This design was run with a modified .lib file in place of the original IHP SG13G2 PDK's. Gate delays, capacitances and power were changed (see the excerpt below), so these are not the results of the original IHP SG13G2. The PDK's .lef, .gds and wire RC files are unchanged.

## src/rtl/mem_readback.sv

```systemverilog
// mem_readback: reads a contiguous, word-aligned range out of a
// synchronous-read data memory and streams each word with its byte address
// on a valid/ready interface. A 2-entry FIFO absorbs the one-cycle read
// latency, and reads are issued only when the FIFO has room for them.
module mem_readback #(
  parameter int WIDTH = 32,
  parameter int CNT_W = 16
) (
  input  logic             clk,
  input  logic             reset,
  input  logic             start,
  input  logic [WIDTH-1:0] base_addr,
  input  logic [CNT_W-1:0] word_count,
  output logic [WIDTH-1:0] mem_addr,
  output logic             mem_re,
  input  logic [WIDTH-1:0] mem_rdata,
  output logic [WIDTH-1:0] out_data,
  output logic [WIDTH-1:0] out_addr,
  output logic             out_valid,
  input  logic             out_ready,
  output logic             busy,
  output logic             done,
  output logic             err_align
);

  typedef enum logic [1:0] {IDLE, READ, DRAIN, FIN} state_t;

  state_t           state;
  logic [WIDTH-1:0] cur_addr;    // address of the next read to issue
  logic [WIDTH-1:0] last_addr;   // address of the most recently issued read
  logic [CNT_W-1:0] remaining;   // reads still to issue
  logic             inflight;    // a read was issued last cycle; data arrives now

  logic [WIDTH-1:0] fifo_data [2];
  logic [WIDTH-1:0] fifo_addr [2];
  logic             wr_ptr;
  logic             rd_ptr;
  logic [1:0]       fifo_count;

  logic             pop;
  logic [2:0]       occupancy;   // words buffered or in flight after this edge

  assign out_valid = (fifo_count != 2'd0);
  assign out_data  = fifo_data[rd_ptr];
  assign out_addr  = fifo_addr[rd_ptr];

  // Read issue: only when the FIFO can still hold the returning word.
  // NOTE: every signal gets a value on every path through always_comb,
  // otherwise synthesis infers a latch to hold the old value.
  always_comb begin
    pop       = out_valid & out_ready;
    occupancy = {1'b0, fifo_count} + {2'b00, inflight} - {2'b00, pop};
    mem_re    = (state == READ) && (occupancy < 3'd2);
    mem_addr  = mem_re ? cur_addr : last_addr;
  end

  // Control FSM, address/count tracking and registered status outputs.
  // NOTE: state registers use non-blocking assignments so every flop
  // samples the pre-edge values, independent of statement order.
  always_ff @(posedge clk or negedge reset) begin
    if (!reset) begin
      state     <= IDLE;
      cur_addr  <= '0;
      last_addr <= '0;
      remaining <= '0;
      inflight  <= 1'b0;
      busy      <= 1'b0;
      done      <= 1'b0;
      err_align <= 1'b0;
    end else begin
      inflight <= mem_re;
      if (mem_re) begin
        cur_addr  <= cur_addr + WIDTH'(4);
        last_addr <= cur_addr;
        remaining <= remaining - CNT_W'(1);
      end
      case (state)
        IDLE: begin
          if (start) begin
            cur_addr  <= base_addr;
            remaining <= word_count;
            err_align <= 1'b0;
            if (base_addr[1:0] != 2'b00) begin
              err_align <= 1'b1;
              done      <= 1'b1;
              state     <= FIN;
            end else if (word_count == '0) begin
              done  <= 1'b1;
              state <= FIN;
            end else begin
              busy  <= 1'b1;
              state <= READ;
            end
          end
        end
        READ: begin
          if (mem_re && remaining == CNT_W'(1)) begin
            state <= DRAIN;
          end
        end
        DRAIN: begin
          // Finish on the edge that takes the final word out.
          if (occupancy == 3'd0) begin
            done  <= 1'b1;
            busy  <= 1'b0;
            state <= FIN;
          end
        end
        FIN: begin
          done  <= 1'b0;
          state <= IDLE;
        end
        default: state <= IDLE;
      endcase
    end
  end

  // Return FIFO: capture read data with its address, advance on handshake.
  // NOTE: the two storage entries are reset so out_data/out_addr read zero
  // out of reset; larger memories would normally be left unreset.
  always_ff @(posedge clk or negedge reset) begin
    if (!reset) begin
      for (int i = 0; i < 2; i++) begin
        fifo_data[i] <= '0;
        fifo_addr[i] <= '0;
      end
      wr_ptr     <= 1'b0;
      rd_ptr     <= 1'b0;
      fifo_count <= 2'd0;
    end else begin
      if (inflight) begin
        fifo_data[wr_ptr] <= mem_rdata;
        fifo_addr[wr_ptr] <= last_addr;
        wr_ptr            <= ~wr_ptr;
      end
      if (pop) begin
        rd_ptr <= ~rd_ptr;
      end
      fifo_count <= fifo_count + {1'b0, inflight} - {1'b0, pop};
    end
  end

endmodule
```

## config.mk

```make
export PLATFORM = ihp-sg13g2
export DESIGN_NAME = mem_readback
export DESIGN_NICKNAME = d
export VERILOG_FILES = /design/src/rtl/mem_readback.sv
export SDC_FILE = /design/constraint.sdc
export NUM_CORES = 1
export LEC_CHECK = 0
export BUFFER_PORTS_ARGS = -buffer_cell sg13g2_buf_2
export CORE_AREA = 22 22 225 228
export CTS_BUF_LIST = sg13g2_buf_4
export DETAILED_ROUTE_END_ITERATION = 10
export DIE_AREA = 0 0 247 250
export GPL_ROUTABILITY_DRIVEN = 0
export LIB_FILES = /design/modified/sg13g2_stdcell_typ_1p20V_25C.lib
export PLACE_DENSITY = 0.65
export SYNTH_ARGS = -nofsm -noshare
export SYNTH_HDL_FRONTEND = slang
export SYNTH_SLANG_ARGS = --single-unit
export TNS_END_PERCENT = 1
```

## constraint.sdc

```tcl
create_clock -name clk -period 1.9 [get_ports clk]
set_input_delay 0.19 -clock clk [delete_from_list [all_inputs] [get_ports clk]]
set_output_delay 0.19 -clock clk [all_outputs]
set_load 0.05 [all_outputs]
```

## ihp-sg13g2_excerpts/config.mk

```make
# Excerpt of ihp-sg13g2/config.mk
# The design's config.mk overrides what is set with ?=.
export DONT_USE_CELLS += \
sg13g2_lgcp_1 \
sg13g2_sighold \
sg13g2_slgcp_1 \
sg13g2_dfrbp_2
export IO_PLACER_V ?= Metal2
export IO_PLACER_H ?= Metal3
export CORE_MARGIN ?= 17.5
export PLACE_DENSITY ?= 0.65
export MIN_ROUTING_LAYER    ?= Metal2
export MAX_ROUTING_LAYER    ?= Metal5
```

## ihp-sg13g2_excerpts/tech.lef

```lef
# Excerpt of ihp-sg13g2/lef/sg13g2_tech.lef
LAYER Metal2
  TYPE ROUTING ;
  DIRECTION VERTICAL ;
  PITCH 0.48 ;
  WIDTH 0.20 ;
END Metal2
LAYER Metal3
  TYPE ROUTING ;
  DIRECTION HORIZONTAL ;
  PITCH 0.42 ;
  WIDTH 0.20 ;
END Metal3
LAYER Metal4
  TYPE ROUTING ;
  DIRECTION VERTICAL ;
  PITCH 0.48 ;
  WIDTH 0.20 ;
END Metal4
LAYER Metal5
  TYPE ROUTING ;
  DIRECTION HORIZONTAL ;
  PITCH 0.42 ;
  WIDTH 0.20 ;
END Metal5
# Excerpt of ihp-sg13g2/lef/sg13g2_stdcell.lef
SITE CoreSite
  CLASS CORE ;
  SIZE 0.48 BY 3.78 ;
END CoreSite
```

## ihp-sg13g2_excerpts/setRC.tcl

```tcl
# Excerpt of ihp-sg13g2/setRC.tcl
# kohm/um and pF/um, for estimates until the routed wires are extracted.
set_layer_rc -layer Metal2 -resistance 2.53519E-03 -capacitance 1.69121E-04
set_layer_rc -layer Metal3 -resistance 1.54329E-03 -capacitance 1.82832E-04
set_layer_rc -layer Metal4 -resistance 6.31424E-04 -capacitance 1.66454E-04
set_layer_rc -layer Metal5 -resistance 6.84051E-04 -capacitance 8.57431E-05
set_wire_rc -signal -resistance 2.07259E-03 -capacitance 1.73072E-04
set_wire_rc -clock -resistance 2.48603E-03 -capacitance 1.44812E-04
```

## ihp-sg13g2_excerpts/modified/cells.lib

```liberty
/* Modified .lib (not the original IHP SG13G2 values) */
/* Excerpt of the modified library that the flow read. It holds, for a selection of cell families,
   the type with the most total area after synthesis of run 1. It also covers part of the worst
   setup path after layout of run 1. Delay tables are given for some arcs of that path, cut to the
   rows and columns near its slews and loads. Where several tables fit an arc's edges, the slowest
   sets its delay; tables that set no delay on this path are left out. The other tables are samples,
   cut to their first index points. Other cells, attributes and tables are omitted. */
/* /design/modified/sg13g2_stdcell_typ_1p20V_25C.lib (modified) */
library (sg13g2_stdcell_typ_1p20V_25C) {
  delay_model : table_lookup;
  capacitive_load_unit (1,pf);
  leakage_power_unit : "1pW";
  time_unit : "1ns";
  voltage_unit : "1V";
  input_threshold_pct_fall : 50;
  input_threshold_pct_rise : 50;
  nom_voltage : 1.2;
  output_threshold_pct_fall : 50;
  output_threshold_pct_rise : 50;
  slew_lower_threshold_pct_fall : 20;
  slew_lower_threshold_pct_rise : 20;
  slew_upper_threshold_pct_fall : 80;
  slew_upper_threshold_pct_rise : 80;
  power_lut_template (POWER_7x7ds1) {
    variable_1 : input_transition_time;
    variable_2 : total_output_net_capacitance;
  }
  lu_table_template (TIMING_DELAY_7x7ds1) {
    variable_1 : input_net_transition;
    variable_2 : total_output_net_capacitance;
  }
  power_lut_template (passive_POWER_7x1ds1) {
    variable_1 : input_transition_time;
  }
  cell (sg13g2_a21oi_1) {
    area : 9.072;
    cell_leakage_power : 80.1339;
    pin (Y) {
      direction : "output";
      function : "!((A1*A2)+B1)";
      timing () {
        related_pin : "A1";
        timing_sense : negative_unate;
        timing_type : combinational;
        cell_rise (TIMING_DELAY_7x7ds1) {
          index_1 ("0.0186, 0.0966");
          index_2 ("0.001, 0.0234, 0.039");
          values ( \
            "0.0652052, 0.248397, 0.373543", \
            "0.10098, 0.293515, 0.41925" \
          );
        }
      }
    }
    pin (A1) {
      direction : "input";
      capacitance : 0.00400851;
    }
    pin (A2) {
      direction : "input";
      capacitance : 0.00405582;
    }
    pin (B1) {
      direction : "input";
      capacitance : 0.00382813;
    }
  }
  cell (sg13g2_and2_1) {
    area : 9.072;
    cell_leakage_power : 110.088;
    pin (X) {
      direction : "output";
      function : "(A*B)";
      timing () {
        related_pin : "A";
        timing_sense : positive_unate;
        timing_type : combinational;
        cell_rise (TIMING_DELAY_7x7ds1) {
          index_1 ("0.0186, 0.0966, 0.174");
          index_2 ("0.001, 0.0234");
          values ( \
            "0.0649715, 0.13238", \
            "0.0965175, 0.16488", \
            "0.117219, 0.186391" \
          );
        }
      }
    }
    pin (A) {
      direction : "input";
      capacitance : 0.00310192;
    }
    pin (B) {
      direction : "input";
      capacitance : 0.00309407;
    }
  }
  cell (sg13g2_buf_16) {
    area : 45.36;
    pin (X) {
      direction : "output";
      function : "A";
      timing () {
        related_pin : "A";
        timing_sense : positive_unate;
        timing_type : combinational;
        cell_rise (TIMING_DELAY_7x7ds1) {
          index_1 ("0.0186, 0.0966, 0.174, 0.3294");
          index_2 ("0.001, 0.3744");
          values ( \
            "0.0951483, 0.220901", \
            "0.159137, 0.286919", \
            "0.200644, 0.331854", \
            "0.261004, 0.399451" \
          );
        }
      }
    }
    pin (A) {
      direction : "input";
      capacitance : 0.0173909;
    }
  }
  cell (sg13g2_buf_8) {
    area : 23.5872;
    cell_leakage_power : 457.175;
    pin (X) {
      direction : "output";
      function : "A";
    }
    pin (A) {
      direction : "input";
      capacitance : 0.0087371;
    }
  }
  cell (sg13g2_dfrbpq_1) {
    area : 48.9888;
    cell_leakage_power : 245.048;
    pin (Q) {
      direction : "output";
      function : "IQ";
    }
    pin (CLK) {
      direction : "input";
      capacitance : 0.00382216;
      internal_power () {
        rise_power (passive_POWER_7x1ds1) {
          index_1 ("0.0186, 0.0966, 0.174");
          values ( \
            "0.0210994, 0.0203616, 0.020412" \
          );
        }
      }
    }
    pin (D) {
      direction : "input";
      capacitance : 0.00195908;
    }
    pin (RESET_B) {
      direction : "input";
      capacitance : 0.00701959;
    }
    ff (IQ,IQN) {
      clear : "RESET_B'";
      clocked_on : "CLK";
      next_state : "D";
    }
  }
  cell (sg13g2_dfrbpq_2) {
    area : 50.8032;
    pin (Q) {
      direction : "output";
      function : "IQ";
      timing () {
        related_pin : "CLK";
        timing_sense : non_unate;
        timing_type : rising_edge;
        cell_rise (TIMING_DELAY_7x7ds1) {
          index_1 ("0.0186, 0.0966");
          index_2 ("0.001, 0.0468, 0.078");
          values ( \
            "0.23782, 0.339728, 0.401582", \
            "0.29114, 0.393035, 0.454842" \
          );
        }
      }
    }
    pin (CLK) {
      direction : "input";
      capacitance : 0.0038351;
    }
    pin (D) {
      direction : "input";
      capacitance : 0.00196413;
    }
    pin (RESET_B) {
      direction : "input";
      capacitance : 0.00708039;
    }
    ff (IQ,IQN) {
      clear : "RESET_B'";
      clocked_on : "CLK";
      next_state : "D";
    }
  }
  cell (sg13g2_inv_1) {
    area : 5.4432;
    cell_leakage_power : 39.692;
    pin (Y) {
      direction : "output";
      function : "!(A)";
      timing () {
        related_pin : "A";
        timing_sense : negative_unate;
        timing_type : combinational;
        cell_rise (TIMING_DELAY_7x7ds1) {
          index_1 ("0.0186, 0.0966, 0.174");
          index_2 ("0.001, 0.0234");
          values ( \
            "0.0292019, 0.120554", \
            "0.0565634, 0.180878", \
            "0.0702322, 0.228663" \
          );
        }
      }
    }
    pin (A) {
      direction : "input";
      capacitance : 0.0040431;
    }
  }
  cell (sg13g2_mux2_1) {
    area : 18.144;
    cell_leakage_power : 199.535;
    pin (X) {
      direction : "output";
      function : "(!S*A0)+(S*A1)";
      timing () {
        related_pin : "S";
        timing_sense : negative_unate;
        timing_type : combinational;
        when : "(A0 * !A1)";
        cell_fall (TIMING_DELAY_7x7ds1) {
          index_1 ("0.0186, 0.0966");
          index_2 ("0.001, 0.0234");
          values ( \
            "0.242562, 0.358197", \
            "0.300986, 0.416495" \
          );
        }
      }
      internal_power () {
        related_pin : "S";
        rise_power (POWER_7x7ds1) {
          index_1 ("0.0186, 0.0966, 0.174");
          index_2 ("0.001, 0.0234, 0.039");
          values ( \
            "0.0126167, 0.0131457, 0.013184", \
            "0.0124897, 0.012992, 0.0130731", \
            "0.0124464, 0.0128502, 0.0129358" \
          );
        }
      }
    }
    pin (A0) {
      direction : "input";
      capacitance : 0.0035313;
    }
    pin (A1) {
      direction : "input";
      capacitance : 0.00366345;
    }
    pin (S) {
      direction : "input";
      capacitance : 0.00641389;
    }
  }
  cell (sg13g2_nand2_1) {
    area : 7.2576;
    cell_leakage_power : 62.5591;
    pin (Y) {
      direction : "output";
      function : "!(A*B)";
      timing () {
        related_pin : "A";
        timing_sense : negative_unate;
        timing_type : combinational;
        cell_rise (TIMING_DELAY_7x7ds1) {
          index_1 ("0.0186, 0.0966, 0.174");
          index_2 ("0.001, 0.0234");
          values ( \
            "0.0229452, 0.0877289", \
            "0.0441427, 0.130808", \
            "0.0547211, 0.164941" \
          );
        }
      }
    }
    pin (A) {
      direction : "input";
      capacitance : 0.00360741;
    }
    pin (B) {
      direction : "input";
      capacitance : 0.00372265;
    }
  }
  cell (sg13g2_nor2_2) {
    area : 10.8864;
    pin (Y) {
      direction : "output";
      function : "!(A+B)";
      timing () {
        related_pin : "B";
        timing_sense : negative_unate;
        timing_type : combinational;
        cell_fall (TIMING_DELAY_7x7ds1) {
          index_1 ("0.0966, 0.174");
          index_2 ("0.001, 0.0234");
          values ( \
            "0.0529276, 0.119258", \
            "0.0665571, 0.154624" \
          );
        }
      }
    }
    pin (A) {
      direction : "input";
      capacitance : 0.00777645;
    }
    pin (B) {
      direction : "input";
      capacitance : 0.00750979;
    }
  }
  cell (sg13g2_nor4_1) {
    area : 10.8864;
    cell_leakage_power : 52.8738;
    pin (Y) {
      direction : "output";
      function : "!(A+B+C+D)";
    }
    pin (A) {
      direction : "input";
      capacitance : 0.00400224;
    }
    pin (B) {
      direction : "input";
      capacitance : 0.00402402;
    }
    pin (C) {
      direction : "input";
      capacitance : 0.00398292;
    }
    pin (D) {
      direction : "input";
      capacitance : 0.00379567;
    }
  }
  cell (sg13g2_o21ai_1) {
    area : 9.072;
    cell_leakage_power : 83.5824;
    pin (Y) {
      direction : "output";
      function : "!((A1+A2)*B1)";
      timing () {
        related_pin : "A2";
        timing_sense : negative_unate;
        timing_type : combinational;
        cell_rise (TIMING_DELAY_7x7ds1) {
          index_1 ("0.0186, 0.0966");
          index_2 ("0.001, 0.0234, 0.039");
          values ( \
            "0.0707654, 0.2618, 0.391721", \
            "0.106356, 0.30491, 0.435256" \
          );
        }
      }
      internal_power () {
        related_pin : "B1";
        rise_power (POWER_7x7ds1) {
          index_1 ("0.0186, 0.0966");
          index_2 ("0.001, 0.0234, 0.039");
          values ( \
            "0.00252016, 0.0032844, 0.00327306", \
            "0.00229194, 0.00293317, 0.00299116" \
          );
        }
      }
    }
    pin (A1) {
      direction : "input";
      capacitance : 0.0032704;
    }
    pin (A2) {
      direction : "input";
      capacitance : 0.00324038;
    }
    pin (B1) {
      direction : "input";
      capacitance : 0.00311334;
    }
  }
  cell (sg13g2_or3_1) {
    area : 12.7008;
    cell_leakage_power : 54.8653;
    pin (X) {
      direction : "output";
      function : "(A+B+C)";
      timing () {
        related_pin : "A";
        timing_sense : positive_unate;
        timing_type : combinational;
        cell_rise (TIMING_DELAY_7x7ds1) {
          index_1 ("0.0186, 0.0966");
          index_2 ("0.001, 0.0234, 0.039");
          values ( \
            "0.0639108, 0.130875, 0.174148", \
            "0.104388, 0.171742, 0.214976" \
          );
        }
      }
    }
    pin (A) {
      direction : "input";
      capacitance : 0.00332061;
    }
    pin (B) {
      direction : "input";
      capacitance : 0.00323537;
    }
    pin (C) {
      direction : "input";
      capacitance : 0.00307594;
    }
  }
  cell (sg13g2_xnor2_1) {
    area : 14.5152;
    cell_leakage_power : 183.081;
    pin (Y) {
      direction : "output";
      function : "!(A^B)";
      timing () {
        related_pin : "A";
        timing_sense : non_unate;
        timing_type : combinational;
        cell_rise (TIMING_DELAY_7x7ds1) {
          index_1 ("0.0186, 0.0966, 0.174");
          index_2 ("0.001, 0.0234, 0.039");
          values ( \
            "0.0549401, 0.188279, 0.27911", \
            "0.0827572, 0.220769, 0.311968", \
            "0.100038, 0.248831, 0.340817" \
          );
        }
      }
    }
    pin (A) {
      direction : "input";
      capacitance : 0.0075332;
    }
    pin (B) {
      direction : "input";
      capacitance : 0.00681834;
    }
  }
}
```

Results with the modified .lib:
**Word-level counts from Yosys, hierarchy flattened**

Cells that the tools add are included.

- Register bits: 218
- Input port bits: 84
- Output and inout bits: 101
- Logic and storage cells: 88

- Add/sub/neg operators: 6
- Order comparisons: 4
- Eq/ne operators: 10
- Muxes and demuxes: 34
- Bitwise logic cells: 5
- Reductions and logical operators: 14

Operators by type and width:

| cell | number |
|---|---|
| two-way mux 32 bit | 11 |
| bitwise mux 64 bit | 2 |
| two-way mux 16 bit | 3 |
| adder 32 x 3 -> 32 bit (second input constant) | 1 |
| demux 32 bit (select 1 bit) | 1 |
| equality test 16 x 1 -> 1 bit (second input constant) | 1 |
| logical NOT 16 bit | 1 |
| subtractor 16 x 1 -> 16 bit (second input constant) | 1 |
| two-way mux 2 bit | 5 |
| two-way mux 1 bit | 9 |
| != test 2 bit (second input constant) | 4 |
| one-hot mux 2 bit (4 select lines) | 1 |
| nonzero test 2 bit | 3 |
| AND reduction 5 bit | 1 |
| equality test 2 bit (second input constant) | 2 |
| greater-or-equal comparator 2 bit (second input constant) | 2 |
| inverter 1 -> 2 bit | 2 |
| AND reduction 4 bit | 1 |
| adder 2 x 1 -> 3 bit | 1 |
| logical AND 1 bit | 3 |
| logical NOT 3 bit | 1 |
| less-than comparator 3 x 2 -> 1 bit (second input constant) | 1 |
| != test 3 bit (second input constant) | 1 |
| one-hot mux 1 bit (3 select lines) | 1 |
| 13 further kinds | 14 |

**Logic depth before layout (Yosys ltp)**

Gate-level depths: netlist of run 1.

- Depth in word-level cells: 8
- Depth in mapped cells: 9
- Gate-level depth less buffers: 6

**Worst setup path before layout of run 1**

OpenSTA, ideal clock, no wires.

- Path kind: reg-to-reg
- Start point: register fifo_count[0]
- End point: register last_addr[5]
- Arrival: 1766 ps
- Setup slack: -290 ps
- Cell stages (with the launch flop): 8
- Buffers on the path: 3
- Path through: dfrbpq_1 -> nor2b_1 -> nor2_2 -> o21ai_1 -> buf_8 -> buf_8 -> buf_8 -> o21ai_1

- Cells in the longest elaborated chain, start to end: 6

Ends and longest elaborated chain:

| element | RTL line | RTL |
|---|---|---|
| from (decl) | 38 | `logic [1:0] fifo_count;` |
| from (signal assigned) | 139 | `fifo_count <= fifo_count + {1'b0, inflight} - {1'b0, pop};` |
| branches (longest 2 deep; another with adder 2 x 1 -> 3 bit) | -- |  |
| subtractor 3 x 1 -> 3 bit (*) | 52 | `occupancy = {1'b0, fifo_count} + {2'b00, inflight} - {2'b00, pop};` |
| less-than comparator 3 x 2 -> 1 bit (*) | 53 | `mem_re = (state == READ) && (occupancy < 3'd2);` |
| logical AND 1 bit (*) | 53 |  |
| two-way mux 32 bit (*) | -- |  |
| net mem_addr[5] | 14 | `output logic [WIDTH-1:0] mem_addr,` |
| to (signal assigned) | 74 | `last_addr <= cur_addr;` |
| to (decl) | 30 | `logic [WIDTH-1:0] last_addr;` |

Mark *: on every way through the listed nets, which the timed path passes.
A chain may end at the register's enable or synchronous reset.

**Worst setup path in the final report of run 1**

- Start point: register fifo_count[0]
- End point: output mem_addr[28]

- Cells in the longest elaborated chain, start to end: 6

Ends and longest elaborated chain:

| element | RTL line |
|---|---|
| branches (longest 2 deep; another with adder 2 x 1 -> 3 bit) | -- |
| subtractor 3 x 1 -> 3 bit (*) | 52 |
| less-than comparator 3 x 2 -> 1 bit (*) | 53 |
| logical AND 1 bit (*) | 53 |
| two-way mux 32 bit (*) | -- |
| to (decl) | 14 |

Every way passes the cells marked *.

**Use of the excerpt's cells after synthesis of run 1**

Cells by type:

| library cell | number | total area (um^2) |
|---|---|---|
| dfrbpq_1 | 218 | 10679.6 |
| mux2_1 | 216 | 3919.1 |
| o21ai_1 | 67 | 607.8 |
| xnor2_1 | 40 | 580.6 |
| nand2_1 | 66 | 479.0 |
| buf_8 | 15 | 353.8 |
| nor4_1 | 12 | 130.6 |
| inv_1 | 18 | 98.0 |
| or3_1 | 4 | 50.8 |
| a21oi_1 | 5 | 45.4 |
| nor2_2 | 2 | 21.8 |
| and2_1 | 2 | 18.1 |
| other types (19) | 125 | 1308.2 |
| all cells | 790 | 18292.8 |

**Slew, load and delay along the final worst setup path of run 1**

Extracted parasitics: loads include the wires, and delays are computed at the effective capacitance, not at the whole load.

- Path kind: reg-to-output
- Launch clock arrival: 0.7298 ns

Arcs:

| library cell | arc | transitions | input wire delay (ns) | input transition (ns) | load capacitance (pF) | arc delay (ns) |
|---|---|---|---|---|---|---|
| dfrbpq_2 | CLK to Q | rise to rise | 0.0000 | 0.0821 | 0.0115 | 0.3046 |
| nor2b_2 | B_N to Y | rise to rise | 0.0001 | 0.0531 | 0.0131 | 0.1795 |
| nor2_2 | B to Y | rise to fall | 0.0001 | 0.1038 | 0.0073 | 0.0734 |
| o21ai_1 | A2 to Y | fall to rise | 0.0001 | 0.0566 | 0.0189 | 0.2433 |
| buf_8 | A to X | rise to rise | 0.0002 | 0.2595 | 0.0790 | 0.2894 |
| buf_16 | A to X | rise to rise | 0.0020 | 0.0996 | 0.0577 | 0.1800 |
| mux2_1 | S to X | rise to fall | 0.0009 | 0.0527 | 0.0159 | 0.3449 |
| buf_8 | A to X | fall to fall | 0.0003 | 0.1325 | 0.0540 | 0.2222 |

- Arrival: 2.5716 ns
- Required time: 1.7100 ns
- Setup slack: -0.8616 ns

Results with the modified .lib:
==> results of run 1 <==
-- metal layers --
layer | track usage | vias to the layer above | wire [um]
Metal5 | 0 | - | 0
Metal4 | 0 | 0 | 257
Metal3 | 0.1301 | 48 | 16510
Metal2 | 0.1957 | 3200 | 20440
Metal1 | - | 3858 | -
-- repair_timing --
item	in CTS	in global routing
pin swaps	8	4
setup buffers	4	1
endpoints found under the setup margin	123	204
cloned	0	0
hold buffers	83	0
endpoints found under the hold margin	119	0
gates resized for setup	131	38
-- cell usage after synthesis (8+ instances only) --
library cell,number,area [um^2]
xnor2_1,40,580.6
inv_1,18,97.98
nor3_1,13,117.9
mux2_1,216,3919
buf_8,15,353.8
nor2_1,16,116.1
nand3_1,8,72.58
nand2_1,66,479.0
buf_4,8,116.1
nor4_1,12,130.6
buf_1,11,79.83
o21ai_1,67,607.8
buf_2,24,217.7
dfrbpq_1,218,10680
-- power by group --
part	internal, mW	switching [mW]
clock network	2.07	1.39
registers	17.6	1.01
logic	8.76	5.67
total	28.4	8.07
-- registers in the layout, indices dropped and copies added (netlist names) --
name,count
wr_ptr,1
last_addr,32
cur_addr,32
fifo_addr,64
fifo_count,2
remaining,16
done,1
rd_ptr,1
fifo_data,64
err_align,1
inflight,1
state,2
busy,1
-- final timing paths --
| check | start | endpoint | slack (ns) | cells past startpoint |
|---|---|---|---|---|
| max in group asynchronous | reset | fifo_data[42] | 0.51 | 5 |
| min in group asynchronous | reset | fifo_addr[54] | 0.59 | 3 |
| worst max register to register | fifo_count[0] | cur_addr[4] | -0.10 | 9 |
| worst min register to register | wr_ptr | wr_ptr | 0.46 | 1 |
| worst min-delay path | out_ready | fifo_count[1] | 0.24 | 6 |
| worst max-delay path | fifo_count[0] | mem_addr[28] | -0.86 | 7 |
-- critical path, stage by stage, from the launching register on --
cell and delay, ns:
dfrbpq_2 0.30, nor2b_2 0.18, nor2_2 0.07, o21ai_1 0.24, buf_8 0.29, buf_16 0.18, mux2_1 0.34, buf_8 0.22
-- placed cells by master, fill, tap and decap left out, types with 3 or more instances in the layout --
cell type and count:
dfrbpq_1 214, mux2_1 213, buf_4 132, buf_2 122
buf_1 88, dlygate4sd3_1 83, buf_8 74, o21ai_1 67
nand2_1 65, xnor2_1 40, inv_1 36, nor2_1 16
inv_2 13, nor4_2 11, nor3_2 10, nor3_1 9
nand3_1 8, nand4_1 6, nor4_1 6, nand2b_1 5
xor2_1 5, a21oi_1 5, or2_1 4, or3_1 4
dfrbpq_2 4, nor2b_1 3, mux2_2 3, buf_16 3
-- cell type report --
cell class,count,area (um^2)
fillers,1963,16600
flip-flops and latches,218,10690
multi-input cells,496,6858
repair buffers,445,6071
clock buffers,57,827.4
clock inverters,32,201.4
inverters,18,99.79
-- through the flow --
step             util  worst slack, ns  area [um^2]  instances
2_1_floorplan       -          -0.2548        18370        790
3_3_place_gp   0.5146          -0.1763        21280       1089
3_5_place_dp   0.5146          -0.1752        21280       1089
4_1_cts        0.5921          -0.8870        24480       1265
5_1_grt        0.5985           -1.108        24740       1266
6_report       0.5985          -0.8616        24740       1266
-- cells by family after synthesis --
logic type	after synthesis	share of synthesized area
AO/OA/AOI/OAI	76	0.03868
XOR/XNOR	45	0.03571
buffers and inverters	76	0.04731
flip-flops	218	0.5838
multiplexers	216	0.2142
AND/OR/NAND/NOR	159	0.08024
==> metrics, run 1 <==
Via density 5.613; drt total wl 37.20 mm; worst skew pair latency 0.74 ns; setup TNS -44.73 ns; Worst Tran Pin Value 0.5133 ns; # Taps 0; Required @ worst endpoint 1.71 ns; vias in the first global route 7982; GRT overflow 0; CTS Root Buffer Type buf_4; WL per Instance 29.38 um; Num CTS Buffers 53; DRC viols 0; Max VDD drop 41210 uV; largest net degree at the start of global routing 9; yosys warns 1; Synth Instances 790; Final HPWL DP 28.14 mm; final max-slew violation count 0; Total Power 36.47 mW; status finished with violations; # rows 54; pwr/cell area 1474 nW/um^2; I/O Buffers 184; CTS max path bufs 3; Seq cells post-synth 218; TritonCTS clock tree done; ANT cells 0; clk sinks 218; first drt pass iteration count 4; post-layout min period 2.762 ns; Synth cell types 31; type of origin of the critical path register; nets@finish 1316; Leakage Power 721.2 nW; ANT nets after route 0; RSZ-0062 raised after global routing yes; Max FO, Critical Path 8; share of cells above drive strength 1 0.3009; Hold WC Path Type input pin to register; crit path kind register to output port; Max Freq 0.3621 GHz; Initial DRC Count 241; core area 41350 um^2; Total GRT Usage 0.07963; Rel. slew slack 0.7953; Vert. Die Dim 250 um; antenna violations before repair 0; Hold WS 0.2376 ns; Hold Vio Cnt, Final 0; num ports 185; Setup crit end kind output port; CTS H-tree lvls 3; Seq/Total Area, Yosys 0.5838; final worst path period share 1.453; Starting Density 0.4424; via count 7106; maxcap violations 0; Reg clk slew, reported paths 0.08 ns; WP data arrival 2.57 ns; P&R area growth vs syn 35.27%; total die area 61750 um^2; Layout Skew 0.01737 ns; Mapped Area 18290 um^2; Primary FF master, synth dfrbpq_1; Final setup viols 110; Die W 247 um; setup ws final -0.8616 ns; pins over their fanout limit 0; first-pass GRT wire length 56.69 mm; post-synth net total 874; syn avg cell area 23.16 um^2; failing checks setup timing
(Power assumes the default switching activity.)
==> run 2: changes to the inputs <==
Settings changed: REMOVE_ABC_BUFFERS from default to 1.
Results with the modified .lib:
==> run 2 against run 1 <==
Net effect: the flow still finishes with violations (setup timing); sequential share of layout area up 0.29 points; final area down 0.67%; largest cell class unchanged; sequential power about the same; die area unchanged; critical path depth unchanged; non-clock buffer count down 3; count of clock-buffer cells in the layout unchanged; combinational power about the same; clock skew up 0.024 ns; highest routed layer unchanged.
==> metrics, run 2 (synthesis results as in run 1) <==
num ports 185 (unchanged); Starting Density 0.4424 (unchanged); status finished with violations; P&R area growth vs syn 34.36%; post-route cell area 24580 um^2 (-0.67%); Vert. Die Dim 250 um (unchanged); pwr/cell area 1475 nW/um^2 (+0.11%); Total Power 36.26 mW (-0.56%); Hold WS 0.1563 ns (-0.08124 ns); setup ws final -0.9061 ns (-0.04454 ns); nets@finish 1313 (-0.23%); Post-Place Cells 1086 (-0.28%); first-pass GRT wire length 57.71 mm (+1.8%); Logic pwr share 0.394 (-0.002); ANT nets after route 0 (unchanged); worst skew pair latency 0.75 ns (about the same); setup TNS -49.82 ns (-5.092 ns); Rel. slew slack 0.8038 (+0.008512); Die W 247 um (unchanged); most common cell after layout, fill and taps aside mux2_1; vias in the first global route 8085 (+1.3%); Hold Vio Cnt, Final 0 (unchanged); CTS max path bufs 3 (unchanged); # rows 54 (unchanged); register share of total power 0.512 (+0.003); final std cells w/o fill 1252 (-1.1%); TritonCTS clock tree done; maxcap violations 0 (unchanged); Switch Pwr 8.039 mW (-0.44%); Reg clk slew, reported paths 0.09 ns (about the same); Required @ worst endpoint 1.71 ns (about the same); post-layout min period 2.806 ns (+0.04455 ns); Hold WC Path Type input pin to register; largest net degree at the start of global routing 9 (unchanged); I/O Buffers 184 (unchanged); Final Util 0.5944 (-0.004037); ANT cells 0 (unchanged); Setup crit end kind output port; Max VDD drop 48650 uV (+18%); crit path kind register to output port; Final setup viols 127 (+15%); first drt pass iteration count 4 (unchanged); WL per Instance 30.08 um (+2.4%); Worst Tran Pin Value 0.4919 ns (-0.02134 ns); RSZ-0062 raised after global routing yes; type of origin of the critical path register; total die area 61750 um^2 (unchanged); pins over their fanout limit 0 (unchanged); Max Freq 0.3564 GHz (-1.6%); Leakage Power 719.8 nW (-0.20%); DP Area 21350 um^2 (+0.36%); launch point of the worst path fifo_count[0]; Pint 28.22 mW (-0.60%); Total GRT Usage 0.08077 (+0.001136); GRT overflow 0 (unchanged); final max-slew violation count 0 (unchanged); Worst R2R Start fifo_count[0]; share of cells above drive strength 1 0.2931 (-0.007817); # Taps 0 (unchanged); final worst path period share 1.477 (+0.02344); Setup WS pre-CTS -0.2303 ns (-0.05505 ns); Via density 5.786 (+3.1%); WP data arrival 2.62 ns (+0.05 ns); Initial DRC Count 228 (-5.4%); CTS H-tree lvls 3 (unchanged); drt total wl 37.66 mm (+1.2%); failing checks setup timing; Max FO, Critical Path 8 (unchanged); via count 7244 (+1.9%); core area 41350 um^2 (unchanged); Layout Skew 0.04174 ns (+0.02437 ns); min-delay src out_ready; antenna violations before repair 0 (unchanged); CTS Root Buffer Type buf_4; Num CTS Buffers 53 (unchanged); DRC viols 0 (unchanged); most frequent cells in the layout 215 x mux2_1, 214 x dfrbpq_1, 140 x buf_4, 122 x buf_2; Hold Path Cell Cnt 5 (-1); Reg2Reg Depth 9 (unchanged); switching share of power 0.2217 (+0.0002666); Final HPWL DP 28.28 mm (+0.49%); clk sinks 218 (unchanged); biggest regs fifo_addr x64, fifo_data x64; Clk pwr share 0.093 (-0.002)
## run 2: critical path, stage by stage (launching register included)
cell and delay (ns):
dfrbpq_2 0.31, nor2b_2 0.21, nor2_2 0.09, o21ai_1 0.20, buf_8 0.29, buf_8 0.21
mux2_1 0.34, buf_4 0.24
## run 2: area by class of cell
class | instances | area [um^2]
Clock buffer | 57 | 827.4
Clock inverter | 21 | 117.9
Fill cell | 2000 | 16770
Inverter | 18 | 97.98
Multi-Input combinational cell | 496 | 6840
Sequential cell | 218 | 10690
Timing Repair Buffer | 442 | 6007
## run 2: repair_timing
item	in CTS	in global routing
gates resized for setup	131	15
endpoints found under the hold margin	122	0
endpoints found under the setup margin	168	248
setup buffers	4	0
pin swaps	8	4
hold buffers	84	0
## run 2: final timing paths
check | end | slack (ns)
worst max register to register | remaining[3] | -0.21
worst min register to register | wr_ptr | 0.44
max in group asynchronous | fifo_data[12] | 0.13
worst min-delay path | fifo_count[1] | 0.16
min in group asynchronous | fifo_addr[51] | 0.61
worst max-delay path | mem_addr[7] | -0.91
## run 2: routing by layer
metal	share of wire	vias to the layer above	wire, um	track usage
Metal5	0	-	0	0
Metal4	0.010	0	387	0
Metal3	0.48	48	18050	0.1402
Metal2	0.51	3343	19220	0.1878
Metal1	-	3853	-	-
## run 2: power by group through the flow
stage / sequential [mW] / combinational (mW) / clock, mW
floorplan: 18.8 / 8.16 / 0
global placement: 18.8 / 12.1 / 0
detailed placement: 18.9 / 12.2 / 0
CTS: 18.6 / 14.2 / 3.41
global route: 18.7 / 15.0 / 3.61
finish: 18.6 / 14.3 / 3.38
